[src/rtl/gpio_write_arbiter.sv]
// ---------------------------------------------------------------------------
// gpio_write_arbiter
//
// Shares the GPIO peripheral between two bus requesters. Writes are
// serialised with round-robin arbitration; each write strobes the GPIO
// register, kicks the LED serial shifter and waits for the shift to finish
// before acknowledging the requester. While no writes arrive the shifter is
// re-triggered periodically so the external LED chain stays refreshed.
//
// Parameters
//   REFRESH_CYCLES  idle cycles between automatic LED refreshes (0 = off)
//   BUSY_TIMEOUT    cycles to wait for shift_busy to rise after a start
//
// Ports
//   clk, rst        clock, asynchronous active-high reset
//   req0/data0      requester 0 write request (held until ack0) and data
//   req1/data1      requester 1 write request (held until ack1) and data
//   shift_busy      LED shifter busy flag
//   gpio_en         GPIO write strobe (GPIO EN)
//   gpio_data       GPIO write data (GPIO P_Data), holds last written value
//   gpio_start      shifter start pulse (GPIO Start)
//   ack0, ack1      one-cycle completion pulses per requester
//   busy            high whenever the controller is not idle
//   timeout_err     sticky flag: a shift never started in time
// ---------------------------------------------------------------------------
module gpio_write_arbiter #(
   parameter logic [31:0] REFRESH_CYCLES = 32'd50_000_000,
   parameter logic [15:0] BUSY_TIMEOUT   = 16'd1024
) (
   input  logic        clk,
   input  logic        rst,
   input  logic        req0,
   input  logic [31:0] data0,
   input  logic        req1,
   input  logic [31:0] data1,
   input  logic        shift_busy,
   output logic        gpio_en,
   output logic [31:0] gpio_data,
   output logic        gpio_start,
   output logic        ack0,
   output logic        ack1,
   output logic        busy,
   output logic        timeout_err
);

   typedef enum logic [2:0] {
      IDLE,
      WRITE,
      START,
      WAIT_HI,
      WAIT_LO,
      ACK
   } state_t;

   state_t      state_q, state_d;
   logic        grant_q, grant_d;
   logic        lastGrant_q, lastGrant_d;
   logic        refresh_q, refresh_d;
   logic [31:0] refCnt_q, refCnt_d;
   logic [15:0] toCnt_q, toCnt_d;
   logic [31:0] gpioData_q, gpioData_d;
   logic        gpioEn_q, gpioEn_d;
   logic        gpioStart_q, gpioStart_d;
   logic        ack0_q, ack0_d;
   logic        ack1_q, ack1_d;
   logic        busy_q, busy_d;
   logic        timeoutErr_q, timeoutErr_d;
   logic        winner;

   // Round-robin pick: a lone requester always wins; when both ask, the one
   // that was not served last time gets the bus. lastGrant resets to 1 so the
   // very first contended grant goes to requester 0.
   assign winner = (req0 && req1) ? ~lastGrant_q : req1;

   // Next-state logic for the transaction sequencer. Every output is a
   // registered copy of a function of the next state, so the strobes line up
   // exactly with the state the FSM is in during that cycle.
   always_comb begin
      state_d      = state_q;
      grant_d      = grant_q;
      lastGrant_d  = lastGrant_q;
      refresh_d    = refresh_q;
      refCnt_d     = refCnt_q;
      toCnt_d      = toCnt_q;
      gpioData_d   = gpioData_q;
      timeoutErr_d = timeoutErr_q;

      case (state_q)
         IDLE: begin
            if (req0 || req1) begin
               grant_d     = winner;
               lastGrant_d = winner;
               gpioData_d  = winner ? data1 : data0;
               refCnt_d    = 32'd0;
               state_d     = WRITE;
            end else if ((REFRESH_CYCLES != 32'd0) &&
                         (refCnt_q == REFRESH_CYCLES - 32'd1)) begin
               refresh_d = 1'b1;
               refCnt_d  = 32'd0;
               state_d   = START;
            end else if (REFRESH_CYCLES != 32'd0) begin
               refCnt_d = refCnt_q + 32'd1;
            end
         end
         WRITE: begin
            state_d = START;
         end
         START: begin
            toCnt_d = 16'd0;
            state_d = WAIT_HI;
         end
         WAIT_HI: begin
            if (shift_busy) begin
               state_d = WAIT_LO;
            end else if (toCnt_q == BUSY_TIMEOUT - 16'd1) begin
               timeoutErr_d = 1'b1;
               state_d      = ACK;
            end else begin
               toCnt_d = toCnt_q + 16'd1;
            end
         end
         WAIT_LO: begin
            if (!shift_busy) begin
               state_d = ACK;
            end
         end
         ACK: begin
            refresh_d = 1'b0;
            refCnt_d  = 32'd0;
            state_d   = IDLE;
         end
         default: begin
            state_d = IDLE;
         end
      endcase

      gpioEn_d    = (state_d == WRITE);
      gpioStart_d = (state_d == START);
      ack0_d      = (state_d == ACK) && !refresh_d && !grant_d;
      ack1_d      = (state_d == ACK) && !refresh_d &&  grant_d;
      busy_d      = (state_d != IDLE);
   end

   // State and output registers. Reset drops every output at once so a
   // transaction in flight is abandoned without an acknowledge.
   always_ff @(posedge clk or posedge rst) begin
      if (rst) begin
         state_q      <= IDLE;
         grant_q      <= 1'b0;
         lastGrant_q  <= 1'b1;
         refresh_q    <= 1'b0;
         refCnt_q     <= 32'd0;
         toCnt_q      <= 16'd0;
         gpioData_q   <= 32'd0;
         gpioEn_q     <= 1'b0;
         gpioStart_q  <= 1'b0;
         ack0_q       <= 1'b0;
         ack1_q       <= 1'b0;
         busy_q       <= 1'b0;
         timeoutErr_q <= 1'b0;
      end else begin
         state_q      <= state_d;
         grant_q      <= grant_d;
         lastGrant_q  <= lastGrant_d;
         refresh_q    <= refresh_d;
         refCnt_q     <= refCnt_d;
         toCnt_q      <= toCnt_d;
         gpioData_q   <= gpioData_d;
         gpioEn_q     <= gpioEn_d;
         gpioStart_q  <= gpioStart_d;
         ack0_q       <= ack0_d;
         ack1_q       <= ack1_d;
         busy_q       <= busy_d;
         timeoutErr_q <= timeoutErr_d;
      end
   end

   assign gpio_en     = gpioEn_q;
   assign gpio_data   = gpioData_q;
   assign gpio_start  = gpioStart_q;
   assign ack0        = ack0_q;
   assign ack1        = ack1_q;
   assign busy        = busy_q;
   assign timeout_err = timeoutErr_q;

endmodule
[config.mk]
export PLATFORM = ihp-sg13g2
export DESIGN_NAME = gpio_write_arbiter
export DESIGN_NICKNAME = d
export VERILOG_FILES = /design/src/rtl/gpio_write_arbiter.sv
export SDC_FILE = /design/constraint.sdc
export NUM_CORES = 1
export LEC_CHECK = 0
export ABC_AREA = 1
export BUFFER_PORTS_ARGS = -buffer_cell sg13g2_buf_2
export CAP_MARGIN = 20
export CORE_MARGIN = 24
export CORE_UTILIZATION = 55
export CTS_CLUSTER_DIAMETER = 200
export DETAILED_ROUTE_END_ITERATION = 8
export GPL_TIMING_DRIVEN = 0
export MAX_ROUTING_LAYER = Metal4
export PLACE_DENSITY = 0.82
export SLEW_MARGIN = 20
export SYNTH_ARGS = -nofsm -noshare
export SYNTH_HDL_FRONTEND = slang
export SYNTH_SLANG_ARGS = --single-unit
[constraint.sdc]
create_clock -name clk -period 2.4 [get_ports clk]
set_input_delay 0.36 -clock clk [delete_from_list [all_inputs] [get_ports clk]]
set_output_delay 0.36 -clock clk [all_outputs]
set_load 0.01 [all_outputs]
[ihp-sg13g2_excerpts/config.mk]
# Excerpt of ihp-sg13g2/config.mk
# A value set with ?= is a default, which the design's own settings replace.
export DONT_USE_CELLS += \
sg13g2_lgcp_1 \
sg13g2_sighold \
sg13g2_slgcp_1 \
sg13g2_dfrbp_2
export IO_PLACER_V ?= Metal2
export IO_PLACER_H ?= Metal3
export MIN_ROUTING_LAYER    ?= Metal2
export MAX_ROUTING_LAYER    ?= Metal5
[ihp-sg13g2_excerpts/tech.lef]
# Excerpt of ihp-sg13g2/lef/sg13g2_tech.lef
LAYER Metal2
  TYPE ROUTING ;
  DIRECTION VERTICAL ;
  PITCH 0.48 ;
  WIDTH 0.20 ;
END Metal2
LAYER Metal3
  TYPE ROUTING ;
  DIRECTION HORIZONTAL ;
  PITCH 0.42 ;
  WIDTH 0.20 ;
END Metal3
LAYER Metal4
  TYPE ROUTING ;
  DIRECTION VERTICAL ;
  PITCH 0.48 ;
  WIDTH 0.20 ;
END Metal4
LAYER Metal5
  TYPE ROUTING ;
  DIRECTION HORIZONTAL ;
  PITCH 0.42 ;
  WIDTH 0.20 ;
END Metal5
# Excerpt of ihp-sg13g2/lef/sg13g2_stdcell.lef
SITE CoreSite
  CLASS CORE ;
  SIZE 0.48 BY 3.78 ;
END CoreSite
[ihp-sg13g2_excerpts/setRC.tcl]
# Excerpt of ihp-sg13g2/setRC.tcl
# kohm/um and pF/um, for estimates until the routed wires are extracted.
set_layer_rc -layer Metal2 -resistance 2.53519E-03 -capacitance 1.69121E-04
set_layer_rc -layer Metal3 -resistance 1.54329E-03 -capacitance 1.82832E-04
set_layer_rc -layer Metal4 -resistance 6.31424E-04 -capacitance 1.66454E-04
set_layer_rc -layer Metal5 -resistance 6.84051E-04 -capacitance 8.57431E-05
set_wire_rc -signal -resistance 2.07259E-03 -capacitance 1.73072E-04
set_wire_rc -clock -resistance 2.48603E-03 -capacitance 1.44812E-04
[ihp-sg13g2_excerpts/cells.lib]
/* Excerpt of the cell library that the flow read, with its values unchanged. Cells: for some kinds
   of gate, the type with the most total area after synthesis of run 1. It also covers part of the
   worst setup path after synthesis of run 1. Delay tables are given for some arcs of that path, cut
   to the rows and columns near its slews and loads. Where several tables fit an arc's edges, the
   slowest sets its delay; tables that set no delay on this path are left out. Everything else is
   left out. */
/* ihp-sg13g2/lib/sg13g2_stdcell_typ_1p20V_25C.lib */
library (sg13g2_stdcell_typ_1p20V_25C) {
  delay_model : table_lookup;
  capacitive_load_unit (1,pf);
  leakage_power_unit : "1pW";
  time_unit : "1ns";
  voltage_unit : "1V";
  nom_temperature : 25;
  nom_voltage : 1.2;
  operating_conditions (sg13g2_stdcell_typ_1p20V_25C) {
    process : 1;
    temperature : 25;
    voltage : 1.2;
  }
  lu_table_template (TIMING_DELAY_7x7ds1) {
    variable_1 : input_net_transition;
    variable_2 : total_output_net_capacitance;
  }
  cell (sg13g2_a21oi_1) {
    area : 9.072;
    pin (Y) {
      direction : "output";
      function : "!((A1*A2)+B1)";
      timing () {
        related_pin : "A1";
        timing_sense : negative_unate;
        timing_type : combinational;
        cell_rise (TIMING_DELAY_7x7ds1) {
          index_1 ("0.0186, 0.0966, 0.174");
          index_2 ("0.001, 0.0234");
          values ( \
            "0.0469102, 0.178703", \
            "0.0726478, 0.211162", \
            "0.0867366, 0.238452" \
          );
        }
      }
    }
    pin (A1) {
      direction : "input";
      capacitance : 0.00301392;
      rise_capacitance : 0.00298592;
      fall_capacitance : 0.00304192;
    }
    pin (A2) {
      direction : "input";
      capacitance : 0.00304949;
      rise_capacitance : 0.00309582;
      fall_capacitance : 0.00300316;
    }
    pin (B1) {
      direction : "input";
      capacitance : 0.00287829;
      rise_capacitance : 0.0029488;
      fall_capacitance : 0.00280779;
    }
  }
  cell (sg13g2_buf_4) {
    area : 14.5152;
    pin (X) {
      direction : "output";
      function : "A";
      timing () {
        related_pin : "A";
        timing_sense : positive_unate;
        timing_type : combinational;
        cell_fall (TIMING_DELAY_7x7ds1) {
          index_1 ("0.0186, 0.0966");
          index_2 ("0.001, 0.0936, 0.156");
          values ( \
            "0.0624446, 0.126646, 0.162059", \
            "0.0998451, 0.165055, 0.200625" \
          );
        }
      }
    }
    pin (A) {
      direction : "input";
      capacitance : 0.00370215;
      rise_capacitance : 0.0038592;
      fall_capacitance : 0.00354511;
    }
  }
  cell (sg13g2_dfrbpq_1) {
    area : 48.9888;
    cell_leakage_power : 510.516;
    pin (Q) {
      direction : "output";
      function : "IQ";
      timing () {
        related_pin : "CLK";
        timing_sense : non_unate;
        timing_type : rising_edge;
        cell_rise (TIMING_DELAY_7x7ds1) {
          index_1 ("0.0186, 0.0966, 0.174");
          index_2 ("0.001, 0.0234, 0.039");
          values ( \
            "0.156312, 0.221556, 0.264872", \
            "0.193883, 0.259702, 0.303134", \
            "0.219552, 0.28525, 0.328671" \
          );
        }
      }
    }
    pin (CLK) {
      direction : "input";
      capacitance : 0.00276968;
      rise_capacitance : 0.00296935;
      fall_capacitance : 0.00253673;
    }
    pin (D) {
      direction : "input";
      capacitance : 0.00141962;
      rise_capacitance : 0.00140953;
      fall_capacitance : 0.00142972;
    }
    pin (RESET_B) {
      direction : "input";
      capacitance : 0.00508666;
      rise_capacitance : 0.00509659;
      fall_capacitance : 0.00507838;
    }
    ff (IQ,IQN) {
      clear : "RESET_B'";
      clocked_on : "CLK";
      next_state : "D";
    }
  }
  cell (sg13g2_inv_1) {
    area : 5.4432;
    cell_leakage_power : 63.0032;
    pin (Y) {
      direction : "output";
      function : "!(A)";
    }
    pin (A) {
      direction : "input";
      capacitance : 0.00286745;
      rise_capacitance : 0.0029192;
      fall_capacitance : 0.00281571;
    }
  }
  cell (sg13g2_nand2_1) {
    area : 7.2576;
    cell_leakage_power : 81.2456;
    pin (Y) {
      direction : "output";
      function : "!(A*B)";
    }
    pin (A) {
      direction : "input";
      capacitance : 0.00288593;
      rise_capacitance : 0.00292764;
      fall_capacitance : 0.00284422;
    }
    pin (B) {
      direction : "input";
      capacitance : 0.00297812;
      rise_capacitance : 0.00309603;
      fall_capacitance : 0.0028602;
    }
  }
  cell (sg13g2_nand2_2) {
    area : 10.8864;
    pin (Y) {
      direction : "output";
      function : "!(A*B)";
      timing () {
        related_pin : "B";
        timing_sense : negative_unate;
        timing_type : combinational;
        cell_fall (TIMING_DELAY_7x7ds1) {
          index_1 ("0.0186, 0.0966");
          index_2 ("0.001, 0.0468");
          values ( \
            "0.0335398, 0.133185", \
            "0.0573555, 0.170153" \
          );
        }
      }
    }
    pin (A) {
      direction : "input";
      capacitance : 0.00559162;
      rise_capacitance : 0.00568422;
      fall_capacitance : 0.00549903;
    }
    pin (B) {
      direction : "input";
      capacitance : 0.00571313;
      rise_capacitance : 0.00595231;
      fall_capacitance : 0.00547395;
    }
  }
  cell (sg13g2_nand3_1) {
    area : 9.072;
    pin (Y) {
      direction : "output";
      function : "!(A*B*C)";
      timing () {
        related_pin : "A";
        timing_sense : negative_unate;
        timing_type : combinational;
        cell_fall (TIMING_DELAY_7x7ds1) {
          index_1 ("0.0186, 0.0966");
          index_2 ("0.001, 0.0234");
          values ( \
            "0.0439296, 0.180243", \
            "0.0694206, 0.217081" \
          );
        }
      }
    }
    pin (A) {
      direction : "input";
      capacitance : 0.00287977;
      rise_capacitance : 0.00291574;
      fall_capacitance : 0.0028438;
    }
    pin (B) {
      direction : "input";
      capacitance : 0.00300949;
      rise_capacitance : 0.00311491;
      fall_capacitance : 0.00290407;
    }
    pin (C) {
      direction : "input";
      capacitance : 0.00297917;
      rise_capacitance : 0.00310025;
      fall_capacitance : 0.00285809;
    }
  }
  cell (sg13g2_nor3_2) {
    area : 16.3296;
    pin (Y) {
      direction : "output";
      function : "!(A+B+C)";
      timing () {
        related_pin : "C";
        timing_sense : negative_unate;
        timing_type : combinational;
        cell_rise (TIMING_DELAY_7x7ds1) {
          index_1 ("0.0186, 0.0966, 0.174, 0.3294");
          index_2 ("0.001, 0.0468");
          values ( \
            "0.0462979, 0.253526", \
            "0.0695274, 0.282839", \
            "0.0837911, 0.313448", \
            "0.103388, 0.372808" \
          );
        }
      }
    }
    pin (A) {
      direction : "input";
      capacitance : 0.00575969;
      rise_capacitance : 0.00569391;
      fall_capacitance : 0.00582547;
    }
    pin (B) {
      direction : "input";
      capacitance : 0.0057518;
      rise_capacitance : 0.00575015;
      fall_capacitance : 0.00575344;
    }
    pin (C) {
      direction : "input";
      capacitance : 0.00557185;
      rise_capacitance : 0.00574315;
      fall_capacitance : 0.00540054;
    }
  }
  cell (sg13g2_o21ai_1) {
    area : 9.072;
    pin (Y) {
      direction : "output";
      function : "!((A1+A2)*B1)";
      timing () {
        related_pin : "B1";
        timing_sense : negative_unate;
        timing_type : combinational;
        when : "(!A1 * A2)";
        cell_rise (TIMING_DELAY_7x7ds1) {
          index_1 ("0.0186, 0.0966");
          index_2 ("0.001, 0.0234, 0.039");
          values ( \
            "0.0262113, 0.103863, 0.156151", \
            "0.049992, 0.147256, 0.200681" \
          );
        }
      }
    }
    pin (A1) {
      direction : "input";
      capacitance : 0.00337155;
      rise_capacitance : 0.00346418;
      fall_capacitance : 0.00327892;
    }
    pin (A2) {
      direction : "input";
      capacitance : 0.0033406;
      rise_capacitance : 0.00352754;
      fall_capacitance : 0.00315366;
    }
    pin (B1) {
      direction : "input";
      capacitance : 0.00320963;
      rise_capacitance : 0.00329962;
      fall_capacitance : 0.00311964;
    }
  }
}
---- After elaboration in Yosys (flattened, before gate mapping) ----
Index checks and enable logic that the tools add are counted.
cells by class
  add/sub/neg operators ................... 2
  equal/unequal tests ..................... 12
  mux-type cells .......................... 19
  bitwise logic cells ..................... 2
  reduce and logical (&&, ||, !) cells .... 14
operator list
  operator                                                                  number
  32-bit two-way mux                                                        3
  32-bit one-hot mux with 2 select lines                                    1
  32-bit by 1-bit adder with 32-bit output (second input constant)          1
  32-bit by 26-bit equality test with 1-bit output (second input constant)  1
  16-bit two-way mux                                                        2
  16-bit one-hot mux with 2 select lines                                    1
  16-bit by 1-bit adder with 16-bit output (second input constant)          1
  16-bit by 10-bit equality test with 1-bit output (second input constant)  1
  3-bit two-way mux                                                         5
  3-bit one-hot mux with 5 select lines                                     1
  3-bit by 2-bit equality test with 1-bit output (second input constant)    3
  3-bit equality test (second input constant)                               3
  3-bit by 1-bit equality test with 1-bit output (second input constant)    2
  3-bit AND reduction                                                       2
  1-bit two-way mux                                                         5
  1-bit logical AND                                                         4
  2-bit != test (second input constant)                                     2
  2-bit nonzero test                                                        2
  3-bit zero test                                                           1
  3-bit nonzero test                                                        1
  1-bit zero test                                                           2
  1-bit inverter                                                            2
  1-bit one-hot mux with 2 select lines                                     1
  2-bit AND reduction                                                       1
  1-bit logical OR                                                          1
storage, ports and cells
  bits in registers ....................... 92
  input bits .............................. 69
  output and inout bits ................... 38

---- Longest topological paths before layout ----
Gate-level depths: netlist of run 1.
  depth after elaboration ................. 7
  depth in mapped cells ................... 17
  gate-level depth less buffers ........... 16

---- Least setup slack after synthesis of run 1 ----
Ideal clock, no wire load.
  path type ............................... flip-flop to flip-flop
  from .................................... reg refCnt_q[5]
  to ...................................... reg refCnt_q[28]
  setup time .............................. 0.130 ns
  data arrival time ....................... 1.421 ns
  data required time ...................... 2.270 ns
  setup slack ............................. 0.849 ns
  stages on the path, launching flop included .. 14
  buffers on the path ..................... 1
  clock period less this slack ............ 1.551 ns
  cell sequence ........................... dfrbpq_1 > nand2_2 > nor2_2 > nand3_1 > buf_4 > nor3_2 > nand4_1 > nor4_2 > nand4_1 > nor3_2 > nand2_1 > a21oi_1 > nand3_1 > o21ai_1
on the way
  longest elaborated chain between the ends .. 4
  elaborated cells between the ends (all ways) .. 5
  classes of those cells .................. 1 x add/sub; 1 x eq/ne; 3 x mux
RTL lines
  item                                                                                                                 line     RTL
  start, declared                                                                                                      59       logic [31:0] refCnt_q, refCnt_d;
  start signal, assigned                                                                                               166      refCnt_q <= refCnt_d;
  32-bit by 1-bit adder with 32-bit output / 32-bit by 26-bit equality test with 1-bit output (equally long branches)  102, 97
  32-bit two-way mux (*)                                                                                               96       end else if ((REFRESH_CYCLES != 32'd0) &&
  32-bit two-way mux (*)                                                                                               90       if (req0 || req1) begin
  32-bit one-hot mux with 2 select lines (*)                                                                           88       case (state_q)
Mark *: on every way between the ends. The rest lies on a longest branch, timed or not.
A chain may end at the register's enable or synchronous reset.

---- Worst setup path after layout of run 1 ----
  from .................................... reg refCnt_q[1]
  to ...................................... reg refCnt_q[28]
The elaborated chain is that of the path after synthesis.

---- The excerpt's cells in the synthesized netlist of run 1 ----
cells by type
  cell type         number  total area (um^2)
  dfrbpq_1          92      4,507.0
  inv_1             102     555.2
  nand2_1           73      529.8
  a21oi_1           54      489.9
  o21ai_1           26      235.9
  nand3_1           24      217.7
  nand2_2           9       98.0
  nor3_2            2       32.7
  buf_4             2       29.0
  other types (17)  162     1,564.4
  all cells         546     8,259.6

---- Worst setup path after synthesis of run 1, arc by arc ----
Ideal clock, no wire load.
launch
  path type ............................... flip-flop to flip-flop
  launch clock arrival .................... 0.0000 ns
arc by arc
  cell type  pins    transitions  input slew (ns)  output load (pF)  cell delay (ns)  output arrival (ns)
  dfrbpq_1   CLK->Q  rise->rise   0.0000           0.0121            0.1795           0.1795
  nand2_2    B->Y    rise->fall   0.0596           0.0058            0.0573           0.2368
  nor2_2     A->Y    fall->rise   0.0367           0.0058            0.0596           0.2965
  nand3_1    A->Y    rise->fall   0.0448           0.0036            0.0684           0.3649
  buf_4      A->X    fall->fall   0.0584           0.0221            0.0963           0.4612
  nor3_2     C->Y    fall->rise   0.0329           0.0029            0.0592           0.5204
  nand4_1    A->Y    rise->fall   0.0592           0.0082            0.1293           0.6497
  nor4_2     D->Y    fall->rise   0.1298           0.0084            0.1401           0.7897
  nand4_1    A->Y    rise->fall   0.1432           0.0114            0.1850           0.9747
  nor3_2     C->Y    fall->rise   0.1757           0.0174            0.1662           1.1408
  nand2_1    A->Y    rise->fall   0.1614           0.0059            0.0925           1.2333
  a21oi_1    A1->Y   fall->rise   0.0700           0.0029            0.0755           1.3088
  nand3_1    A->Y    rise->fall   0.0638           0.0031            0.0722           1.3811
  o21ai_1    B1->Y   fall->rise   0.0584           0.0014            0.0400           1.4210
at the end point
  data arrival time ....................... 1.4210 ns
  data required time ...................... 2.2699 ns
  setup slack ............................. 0.8489 ns

==> flow_summary.yaml, run 1 <==
grt:
  grt_pass1_wl_microns: 28800
  grt_pass1_vias: 4362
  track_usage_pct: 12.0
  antenna_found_initial: 0
  grt-ovfl-total: 0
  grt_start_max_net_pins: 17
worst_setup_path:
  critPathKind: "reg2reg"
  worstPathRequired_ns: 2.61
  ff2ff_path_depth: 13
  cp-startpoint: "refCnt_q[1]"
  critPathArrivalTime_ns: 2.12
  reg2reg_from: "refCnt_q[1]"
  path_max_fanout: 6
  worstSetupEndpointType: "flop"
  start_kind: "flop"
min_path:
  hold_start: "data1[25]"
  min_delay_path_depth: 3
  hold_path_class: "in2reg"
flow_run:
  drv_cap: 0
pwr:
  p_per_area_nw_per_um2: 484
  total_power_mw: 4.79
  max-vdd-ir-drop_mv: 8.20
  p_leak_nw: 339
die:
  fp.dieH_microns: 171
  dieArea_sq_um: 29100
  tap_cells: 0
  ios: 107
  start_util_pct: 57.6
  row_count: 31
  fp.dieW_microns: 171
  core_sq_um: 14300
sta:
  skew_ns: 0.00318
  worst_pin_slew_ns: 0.418
  period_minus_slack_ns: 1.91
  setup_ws_ns: 0.485
  setup_viol_count_final: 0
  max_freq_ghz: 0.522
  slew_violations: 0
  whs_ns: 0.195
  fin_crit_sh_pct: 79.8
  rsz0062_at_grt: "false"
  finalHoldViolations: 0
  max-slew-margin-rel_pct: 83.3
  drv_fanout: 1
clock_tree:
  cts_inserted_buffers: 17
  postCtsHoldBufs: 0
  cts_setup_buffers: 0
  clock_latency_ns: 0.34
  htree_levels: 4
  clockBufferDepth: 2
  path_clk_slew_ns: 0.04
  cts_resized: 0
  cts_tree: "built"
  clock-sinks: 92
  cts_root_buffer: "buf_4"
route:
  drt_iter0_drc: 302
  vias_per_cell: 6.16
  first_pass_iters: 5
  drt-total-wl_microns: 18400
  vias: 4359
  drc: 0
  wl_per_cell_microns: 26.0
  postRouteAntennaNets: 0
outcome:
  violations: "fanout limit"
  status: "complete, but fails checks"
placed_design:
  placed_area_sq_um: 9480
  hpwlAfterDp_microns: 14900
  io_buffers: 106
  place.gp.congestion: 0.739
  dp_slack_ns: 0.497
logic_synthesis:
  synth_nets: 615
  ys.flop_type: "dfrbpq_1"
  ys.warnings.count: 1
  synthCells: 546
  yosysTopAreaCellShare_pct: 54.6
  yosys.area.top_type: "dfrbpq_1"
  seq_area_frac_synth_pct: 54.6
  ys_types: 26
  yosys_register_bits: 92
  syn_avg_cell_area_sq_um: 15.1
  netlist_area_sq_um: 8260
  ys_top_cells_by_area: "dfrbpq_1 (55%), inv_1 (6.7%), nand2_1 (6.4%), a21oi_1 (5.9%), a22oi_1 (4.9%)"
layout:
  drive_gt1_share_pct: 20.6
  diodes: 0
  utilization_pct: 69.0
  syn2layout_area_growth_pct: 19.7
  final_cell_area_sq_um: 9890
  fin_nets: 775
==> flip-flops by register name, summed over array words and instances, names as in the netlist <==
register	flops
gpio_en	1
refresh_q	1
refCnt_q	32
lastGrant_q	1
ack1	1
toCnt_q	16
grant_q	1
ack0	1
busy	1
gpio_data	32
gpio_start	1
state_q	3
timeout_err	1
==> cell usage in the layout, fill, tap and decap left out <==
cell	Yosys	final
nand2b_1	4	4
a221oi_1	2	2
nor2_1	33	33
nor3_1	28	28
inv_1	102	106
buf_2	0	106
nor3_2	2	2
a22oi_1	37	37
nor2b_1	7	7
inv_2	1	1
and3_1	2	2
buf_1	15	50
nor4_1	4	4
nand3_1	24	24
a21oi_1	54	54
nand4_1	14	14
o21ai_1	26	26
nand2_1	73	73
nand2_2	9	9
dfrbpq_1	92	92
buf_8	0	16
xnor2_1	1	1
and2_1	2	2
a21o_1	3	3
nor2b_2	1	1
buf_4	2	3
nor4_2	3	3
nor2_2	5	5
==> power breakdown <==
group | internal [mW] | switching [mW] | total [mW]
Combinational | 0.434 | 0.736 | 1.17
Sequential | 2.60 | 0.132 | 2.73
Clock | 0.508 | 0.376 | 0.884
==> Yosys cell counts (3+ instances only) <==
cell	count
inv_1	102
dfrbpq_1	92
nand2_1	73
a21oi_1	54
a22oi_1	37
nor2_1	33
nor3_1	28
o21ai_1	26
nand3_1	24
buf_1	15
nand4_1	14
nand2_2	9
nor2b_1	7
nor2_2	5
nand2b_1	4
nor4_1	4
a21o_1	3
nor4_2	3
==> critical path, stage by stage, from the launching register on <==
cell and delay (ns):
dfrbpq_1 0.21, nand2_2 0.06, nor2b_2 0.07, nand3_1 0.09, buf_4 0.11, nor3_2 0.07
nand4_1 0.16, nor4_2 0.17, nand4_1 0.25, nor3_2 0.24, nand2_1 0.15, a21oi_1 0.10
nand3_1 0.08, o21ai_1 0.05
==> layout make-up <==
type | count | area, sq um
multi-input cells | 334 | 3050
fillers | 661 | 4450
clock buffers | 17 | 392
inverters | 103 | 562
clock inverters | 4 | 21.8
plain buffers | 17 | 138
repair buffers | 141 | 1220
flip-flops and latches | 92 | 4510
==> through the flow <==
| stage | std cells | setup TNS [ns] |
|---|---|---|
| 6_report | 708 | 0 |
| 5_1_grt | 708 | 0 |
| 2_1_floorplan | 546 | 0 |
| 3_3_place_gp | 652 | -32.76 |
| 4_1_cts | 708 | 0 |
| 3_5_place_dp | 687 | 0 |
==> final timing paths <==
path,to,slack (ns)
worst max-delay path,refCnt_q[28],0.49
worst min-delay path,gpio_data[25],0.20
worst max register to register,refCnt_q[28],0.49
worst min register to register,gpio_data[23],0.29
max in group asynchronous,toCnt_q[5],1.44
min in group asynchronous,refCnt_q[31],0.39
==> per-layer routing <==
metal	global-route usage, %	share of wire, %	routed length, microns	vias to the layer above
Metal1	-	-	-	2214
Metal2	22.4	53	9680	2009
Metal3	13.2	43	7990	136
Metal4	0.0622	4.0	735	0
Metal5	-	0	0	-
==> logic make-up (layout without fill, tap and decap cells) <==
family,after synthesis,in the layout,synth area share (%)
simple gates,211,211,22.3
compound gates,122,122,14.5
flops,92,92,54.6
buf+inv,120,282,8.48
xor+xnor,1,1,0.176
Power figures use the tool's default switching activity.
==> inputs of run 2 (changes only) <==
clock period = 1.8 ns   (was 2.4 ns; I/O delays follow)
==> run 2 against run 1 <==
The flow finishes with violations (fanout limit, setup timing); sequential power increased by 34%; setup slack got worse by 0.57 ns; sequential share of layout area decreased by 1.5 points; total power increased by 33%; wire length increased by 3.8%; register-to-register slack got worse by 0.57 ns; critical path depth increased by 3; cell area increased by 3.8%; maximum frequency increased by 1.8%; clock skew increased by 0.0011 ns; critical endpoint is now refCnt_q[24].
==> flow_summary.yaml, run 2 (synthesized netlist as in run 1, its figures left out) <==
pwr:
  p_per_area_nw_per_um2: 622
  max-vdd-ir-drop_mv: 10.2
  p_leak_nw: 321
layout:
  layout_common_cells: "buf_2 (106), inv_1 (104), dfrbpq_1 (85)"
  final_common_cell: "buf_2"
  stdcell_count: 744
  fillCellCount: 649
  fin_nets: 811
  syn2layout_area_growth_pct: 24.3
  diodes: 0
  drive_gt1_share_pct: 22.6
min_path:
  hold_path_class: "in2reg"
  hold_start: "data1[25]"
  hold_end: "gpio_data[25]"
  min_delay_path_depth: 3
die:
  dieArea_sq_um: 29100
  fp.dieW_microns: 171
  start_util_pct: 57.6
  row_count: 31
  tap_cells: 0
  fp.dieH_microns: 171
  core_sq_um: 14300
  ios: 107
worst_setup_path:
  r2r_end: "refCnt_q[24]"
  reg2reg_from: "refCnt_q[6]"
  r2r_setup_slack_ns: -0.08
  path_max_fanout: 6
  ff2ff_path_depth: 16
  worstSetupEndpointType: "flop"
  start_kind: "flop"
  critPathArrivalTime_ns: 2.10
  critPathKind: "reg2reg"
  worstPathRequired_ns: 2.02
outcome:
  violations: "fanout limit, setup timing"
  status: "complete, but fails checks"
grt:
  grt_start_max_net_pins: 17
  antenna_found_initial: 0
  track_usage_pct: 12.0
  grt_pass1_vias: 4450
  grt-ovfl-total: 0
  grt_pass1_wl_microns: 28800
sta:
  fin_crit_sh_pct: 105
  max-slew-margin-rel_pct: 89.7
  worst_pin_slew_ns: 0.259
  skew_ns: 0.00431
  period_minus_slack_ns: 1.88
  setup_ws_ns: -0.0820
  max_freq_ghz: 0.531
  rsz0062_at_grt: "true"
  setup_viol_count_final: 5
  setup_tns_ns: -0.243
  drv_fanout: 1
  slew_violations: 0
  finalHoldViolations: 0
placed_design:
  io_buffers: 106
  placed_cells: 687
  hpwlAfterDp_microns: 14700
  place.gp.congestion: 0.740
clock_tree:
  cts_inserted_buffers: 17
  htree_levels: 4
  clockBufferDepth: 2
  path_clk_slew_ns: 0.04
  cts_root_buffer: "buf_4"
  cts_tree: "built"
  clock-sinks: 92
  clock_latency_ns: 0.34
route:
  drt-total-wl_microns: 19100
  first_pass_iters: 4
  postRouteAntennaNets: 0
  drt_iter0_drc: 288
  wl_per_cell_microns: 25.7
  drc: 0
  vias_per_cell: 6.18
  vias: 4596
flow_run:
  drv_cap: 0
[run 2: cell types whose count changed in the layout (fill, tap and decap cells not counted), moves of 2 or more]
cell      previous run  this run
a21oi_1             54        51
a21oi_2              0         3
buf_1               50        84
dfrbpq_1            92        85
dfrbpq_2             0         7
inv_1              106       104
nor2_1              33        30
nor2_2               5         8
nor3_1              28        25
nor3_2               2         5
[run 2: final cells by class]
cell class,instances,area [sq um],share of cell area [%]
Inverter,103,577,5.62
Buffer,17,138,1.34
Multi-Input combinational cell,334,3120,30.4
Timing Repair Buffer,177,1500,14.6
Clock buffer,17,392,3.82
Sequential cell,92,4520,44.0
Clock inverter,4,21.8,0.212
[run 2: stage by stage]
stage          power [mW]  hold WS [ns]  util, %  cell area, sq um  setup slack (ns)
3_3_place_gp         5.06         0.276     64.3              9220           0.00995
2_1_floorplan        4.46         0.264        -              8260             0.249
4_1_cts              6.40        0.0853     69.5              9970           0.00153
3_5_place_dp         5.22         0.284     66.1              9480           -0.0950
5_1_grt              6.70        0.0705     71.6             10300            -0.193
6_report             6.38         0.101     71.6             10300           -0.0820
[run 2: where the power goes]
group / internal (mW) / switching, mW
logic: 0.579 / 0.976
registers: 3.47 / 0.173
clock network: 0.677 / 0.504
[run 2: worst max-delay path by stage]
| stage | start | cells after the start | to | slack, ns |
|---|---|---|---|---|
| floorplan | refCnt_q[5] | 13 | refCnt_q[28] | 0.25 |
| global placement | refCnt_q[5] | 13 | refCnt_q[28] | 0.01 |
| detailed placement | refCnt_q[1] | 13 | refCnt_q[28] | -0.1 |
| CTS | refCnt_q[2] | 14 | refCnt_q[29] | 0.002 |
| global route | refCnt_q[6] | 17 | refCnt_q[23] | -0.19 |
| finish | refCnt_q[6] | 16 | refCnt_q[24] | -0.08 |
[run 2: worst max-delay path: stages, from the launching register on]
cell	delay [ns]
dfrbpq_2	0.19
nand2_2	0.05
nor2_2	0.07
nand3_1	0.10
buf_4	0.11
nor4_2	0.16
nand2_2	0.11
nor2_2	0.09
nand2_2	0.09
buf_4	0.10
nor3_2	0.08
nand4_1	0.16
nor2_2	0.11
nand2_2	0.08
buf_1	0.10
o21ai_1	0.09
a22oi_1	0.07
[run 2: routing by layer]
| layer | vias to the layer above | wire length [microns] | GRT usage [%] |
|---|---|---|---|
| Metal5 | - | 0 | - |
| Metal4 | 0 | 1030 | 0.124 |
| Metal3 | 192 | 8360 | 13.6 |
| Metal2 | 2117 | 9720 | 21.9 |
| Metal1 | 2287 | - | - |
[run 2: what timing repair did]
action | CTS | global route
pin swaps | 5 | 20
setup buffers | 6 | 30
hold buffers | 0 | 0
endpoints found under the setup margin | 5 | 23
gates resized for setup | 6 | 15
==> inputs of run 3 (changes only) <==
ABC_AREA = unset   (was 1)
PLACE_DENSITY = 0.81   (was 0.82)
==> run 3 against run 2 <==
The run ends with fanout limit unresolved; die area up 7.2%; wire length up 2.9%; critical path depth is 7 lower; clock skew up 0.00092 ns; synthesized cell count is 4.4% lower; worst hold slack improved by 0.046 ns; cell area grew 4.5%; via count decreased by 2.9%; count of clock-buffer cells in the layout did not move; critical path type unchanged.
==> flow_summary.yaml, run 3 <==
outcome:
  status: "complete, but fails checks"
  violations: "fanout limit"
placed_design:
  io_buffers: 106
  hpwlAfterDp_microns: 15700
  placed_area_sq_um: 10300
  place.gp.congestion: 0.769
worst_setup_path:
  worstPathRequired_ns: 2.02
  reg2reg_from: "refCnt_q[19]"
  worstSetupEndpointType: "flop"
  path_max_fanout: 8
  start_kind: "flop"
  critPathKind: "reg2reg"
  critPathArrivalTime_ns: 1.86
  cp-startpoint: "refCnt_q[19]"
route:
  routedLengthmetal2_microns: 10600
  drt_iter0_drc: 364
  routed-wl-metal3_microns: 8220
  vias: 4464
  dr_wl_metal4_microns: 841
  vias_per_cell: 6.53
  drc: 0
  drt-total-wl_microns: 19700
  first_pass_iters: 5
  postRouteAntennaNets: 0
  wl_per_cell_microns: 28.7
clock_tree:
  path_clk_slew_ns: 0.04
  htree_levels: 4
  postCtsHoldBufs: 0
  cts_setup_buffers: 0
  cts_inserted_buffers: 17
  clock_latency_ns: 0.34
  clockBufferDepth: 2
  cts_root_buffer: "buf_4"
  clock-sinks: 92
  cts_tree: "built"
min_path:
  hold_start: "req0"
  hold_path_class: "in2reg"
die:
  start_util_pct: 56.9
  fp.dieH_microns: 177
  dieArea_sq_um: 31200
  ios: 107
  row_count: 33
  core_sq_um: 16000
  fp.dieW_microns: 177
  tap_cells: 0
sta:
  skew_ns: 0.00523
  max_freq_ghz: 0.608
  finalHoldViolations: 0
  worst_pin_slew_ns: 0.385
  period_minus_slack_ns: 1.64
  drv_fanout: 1
  rsz0062_at_grt: "false"
  fin_crit_sh_pct: 91.3
  setup_viol_count_final: 0
  max-slew-margin-rel_pct: 84.6
  slew_violations: 0
  setup_tns_ns: 0
logic_synthesis:
  netlist_area_sq_um: 9090
  seq_area_frac_synth_pct: 49.6
  synth_nets: 591
  ys.flop_type: "dfrbpq_1"
  synthCells: 522
  syn_avg_cell_area_sq_um: 17.4
  ys.warnings.count: 1
  yosys_register_bits: 92
  synth.most_common_cell: "dfrbpq_1"
  ys_top_cells_by_area: "dfrbpq_1 (50%), mux2_1 (14%), o21ai_1 (4.0%), nand2_1 (3.4%), nand3_1 (3.3%)"
  ys_top_cells_by_count: "dfrbpq_1 (92), mux2_1 (71), nand2_1 (42)"
  ys_types: 30
  yosysTopAreaCellShare_pct: 49.6
  yosys.area.top_type: "dfrbpq_1"
grt:
  antenna_found_initial: 0
  grt_start_max_net_pins: 17
  grt_pass1_vias: 4499
  grt-ovfl-total: 0
  grt_pass1_wl_microns: 30800
  track_usage_pct: 11.9
pwr:
  p_per_area_nw_per_um2: 621
  p_leak_nw: 396
  max-vdd-ir-drop_mv: 7.56
layout:
  final_common_cell: "buf_2"
  fin_nets: 751
  syn2layout_area_growth_pct: 18.0
  final_cell_area_sq_um: 10700
  diodes: 0
  drive_gt1_share_pct: 19.7
  layout_common_cells: "buf_2 (108), dfrbpq_1 (92), mux2_1 (71)"
flow_run:
  drv_cap: 0
## run 3: cell count changes in the layout (fill, tap and decap cells not counted), moves of 19 or more
cell	delta
nand2_1	-30
a22oi_1	-27
inv_1	-69
a21oi_1	-25
mux2_1	+71
buf_1	-19
## run 3: path summary, 6_finish.rpt
kind	slack (ns)	end	cells past startpoint
worst min-delay path	0.15	lastGrant_q	3
worst max register to register	0.16	refCnt_q[19]	9
worst max-delay path	0.16	refCnt_q[19]	9
max in group asynchronous	0.71	gpio_data[1]	6
min in group asynchronous	0.32	refCnt_q[5]	3
worst min register to register	0.31	refCnt_q[23]	2
## run 3: cells by family (layout without fill, tap and decap cells)
logic type | Yosys count | count (layout) | share of synthesized area (%)
XOR/XNOR | 7 | 7 | 1.12
multiplexers | 71 | 71 | 14.2
flip-flops | 92 | 92 | 49.6
AO/OA/AOI/OAI | 81 | 81 | 8.48
buffers and inverters | 68 | 230 | 5.45
AND/OR/NAND/NOR | 203 | 203 | 21.2
## run 3: layout make-up
class / instances / area, sq um
clock inverter: 4 / 21.8
inverter: 32 / 176
sequential: 92 / 4510
multi-input combinational: 362 / 4100
timing repair buffer: 141 / 1220
fill: 766 / 5260
buffer: 36 / 321
clock buffer: 17 / 392
## run 3: timing repair
item | in CTS | in global routing
resized for setup | 0 | 1
setup endpoints to repair | 0 | 4
hold endpoints to repair | 0 | 0
## run 3: critical path, cell delays in order, from the launching register on
cell      delay (ns)
dfrbpq_1        0.23
nand2_1         0.13
or4_1           0.22
buf_1           0.12
or4_1           0.22
buf_1           0.12
buf_1           0.12
buf_1           0.18
nand4_1         0.10
nand3_1         0.09
## run 3: power breakdown
part	switching (mW)	internal, mW
clock	0.499	0.677
combinational	0.986	0.831
sequential	0.178	3.49
total	1.66	5.00
## run 3: stage by stage
stage	cells	hold slack (ns)	power (mW)	utilization, %	setup slack, ns
floorplan	522	0.253	4.72	-	0.438
global placement	628	0.278	5.35	62.9	0.149
detailed placement	663	0.296	5.50	64.5	0.132
CTS	684	0.135	6.68	67.1	0.116
global route	684	0.151	6.96	67.1	0.0167
finish	684	0.147	6.66	67.1	0.156
## run 3: per-layer routing
layer | part of all wire (%) | track usage, %
Metal2 | 54 | 22.7
Metal3 | 42 | 12.6
Metal4 | 4.3 | 0.189
Metal5 | 0 | -
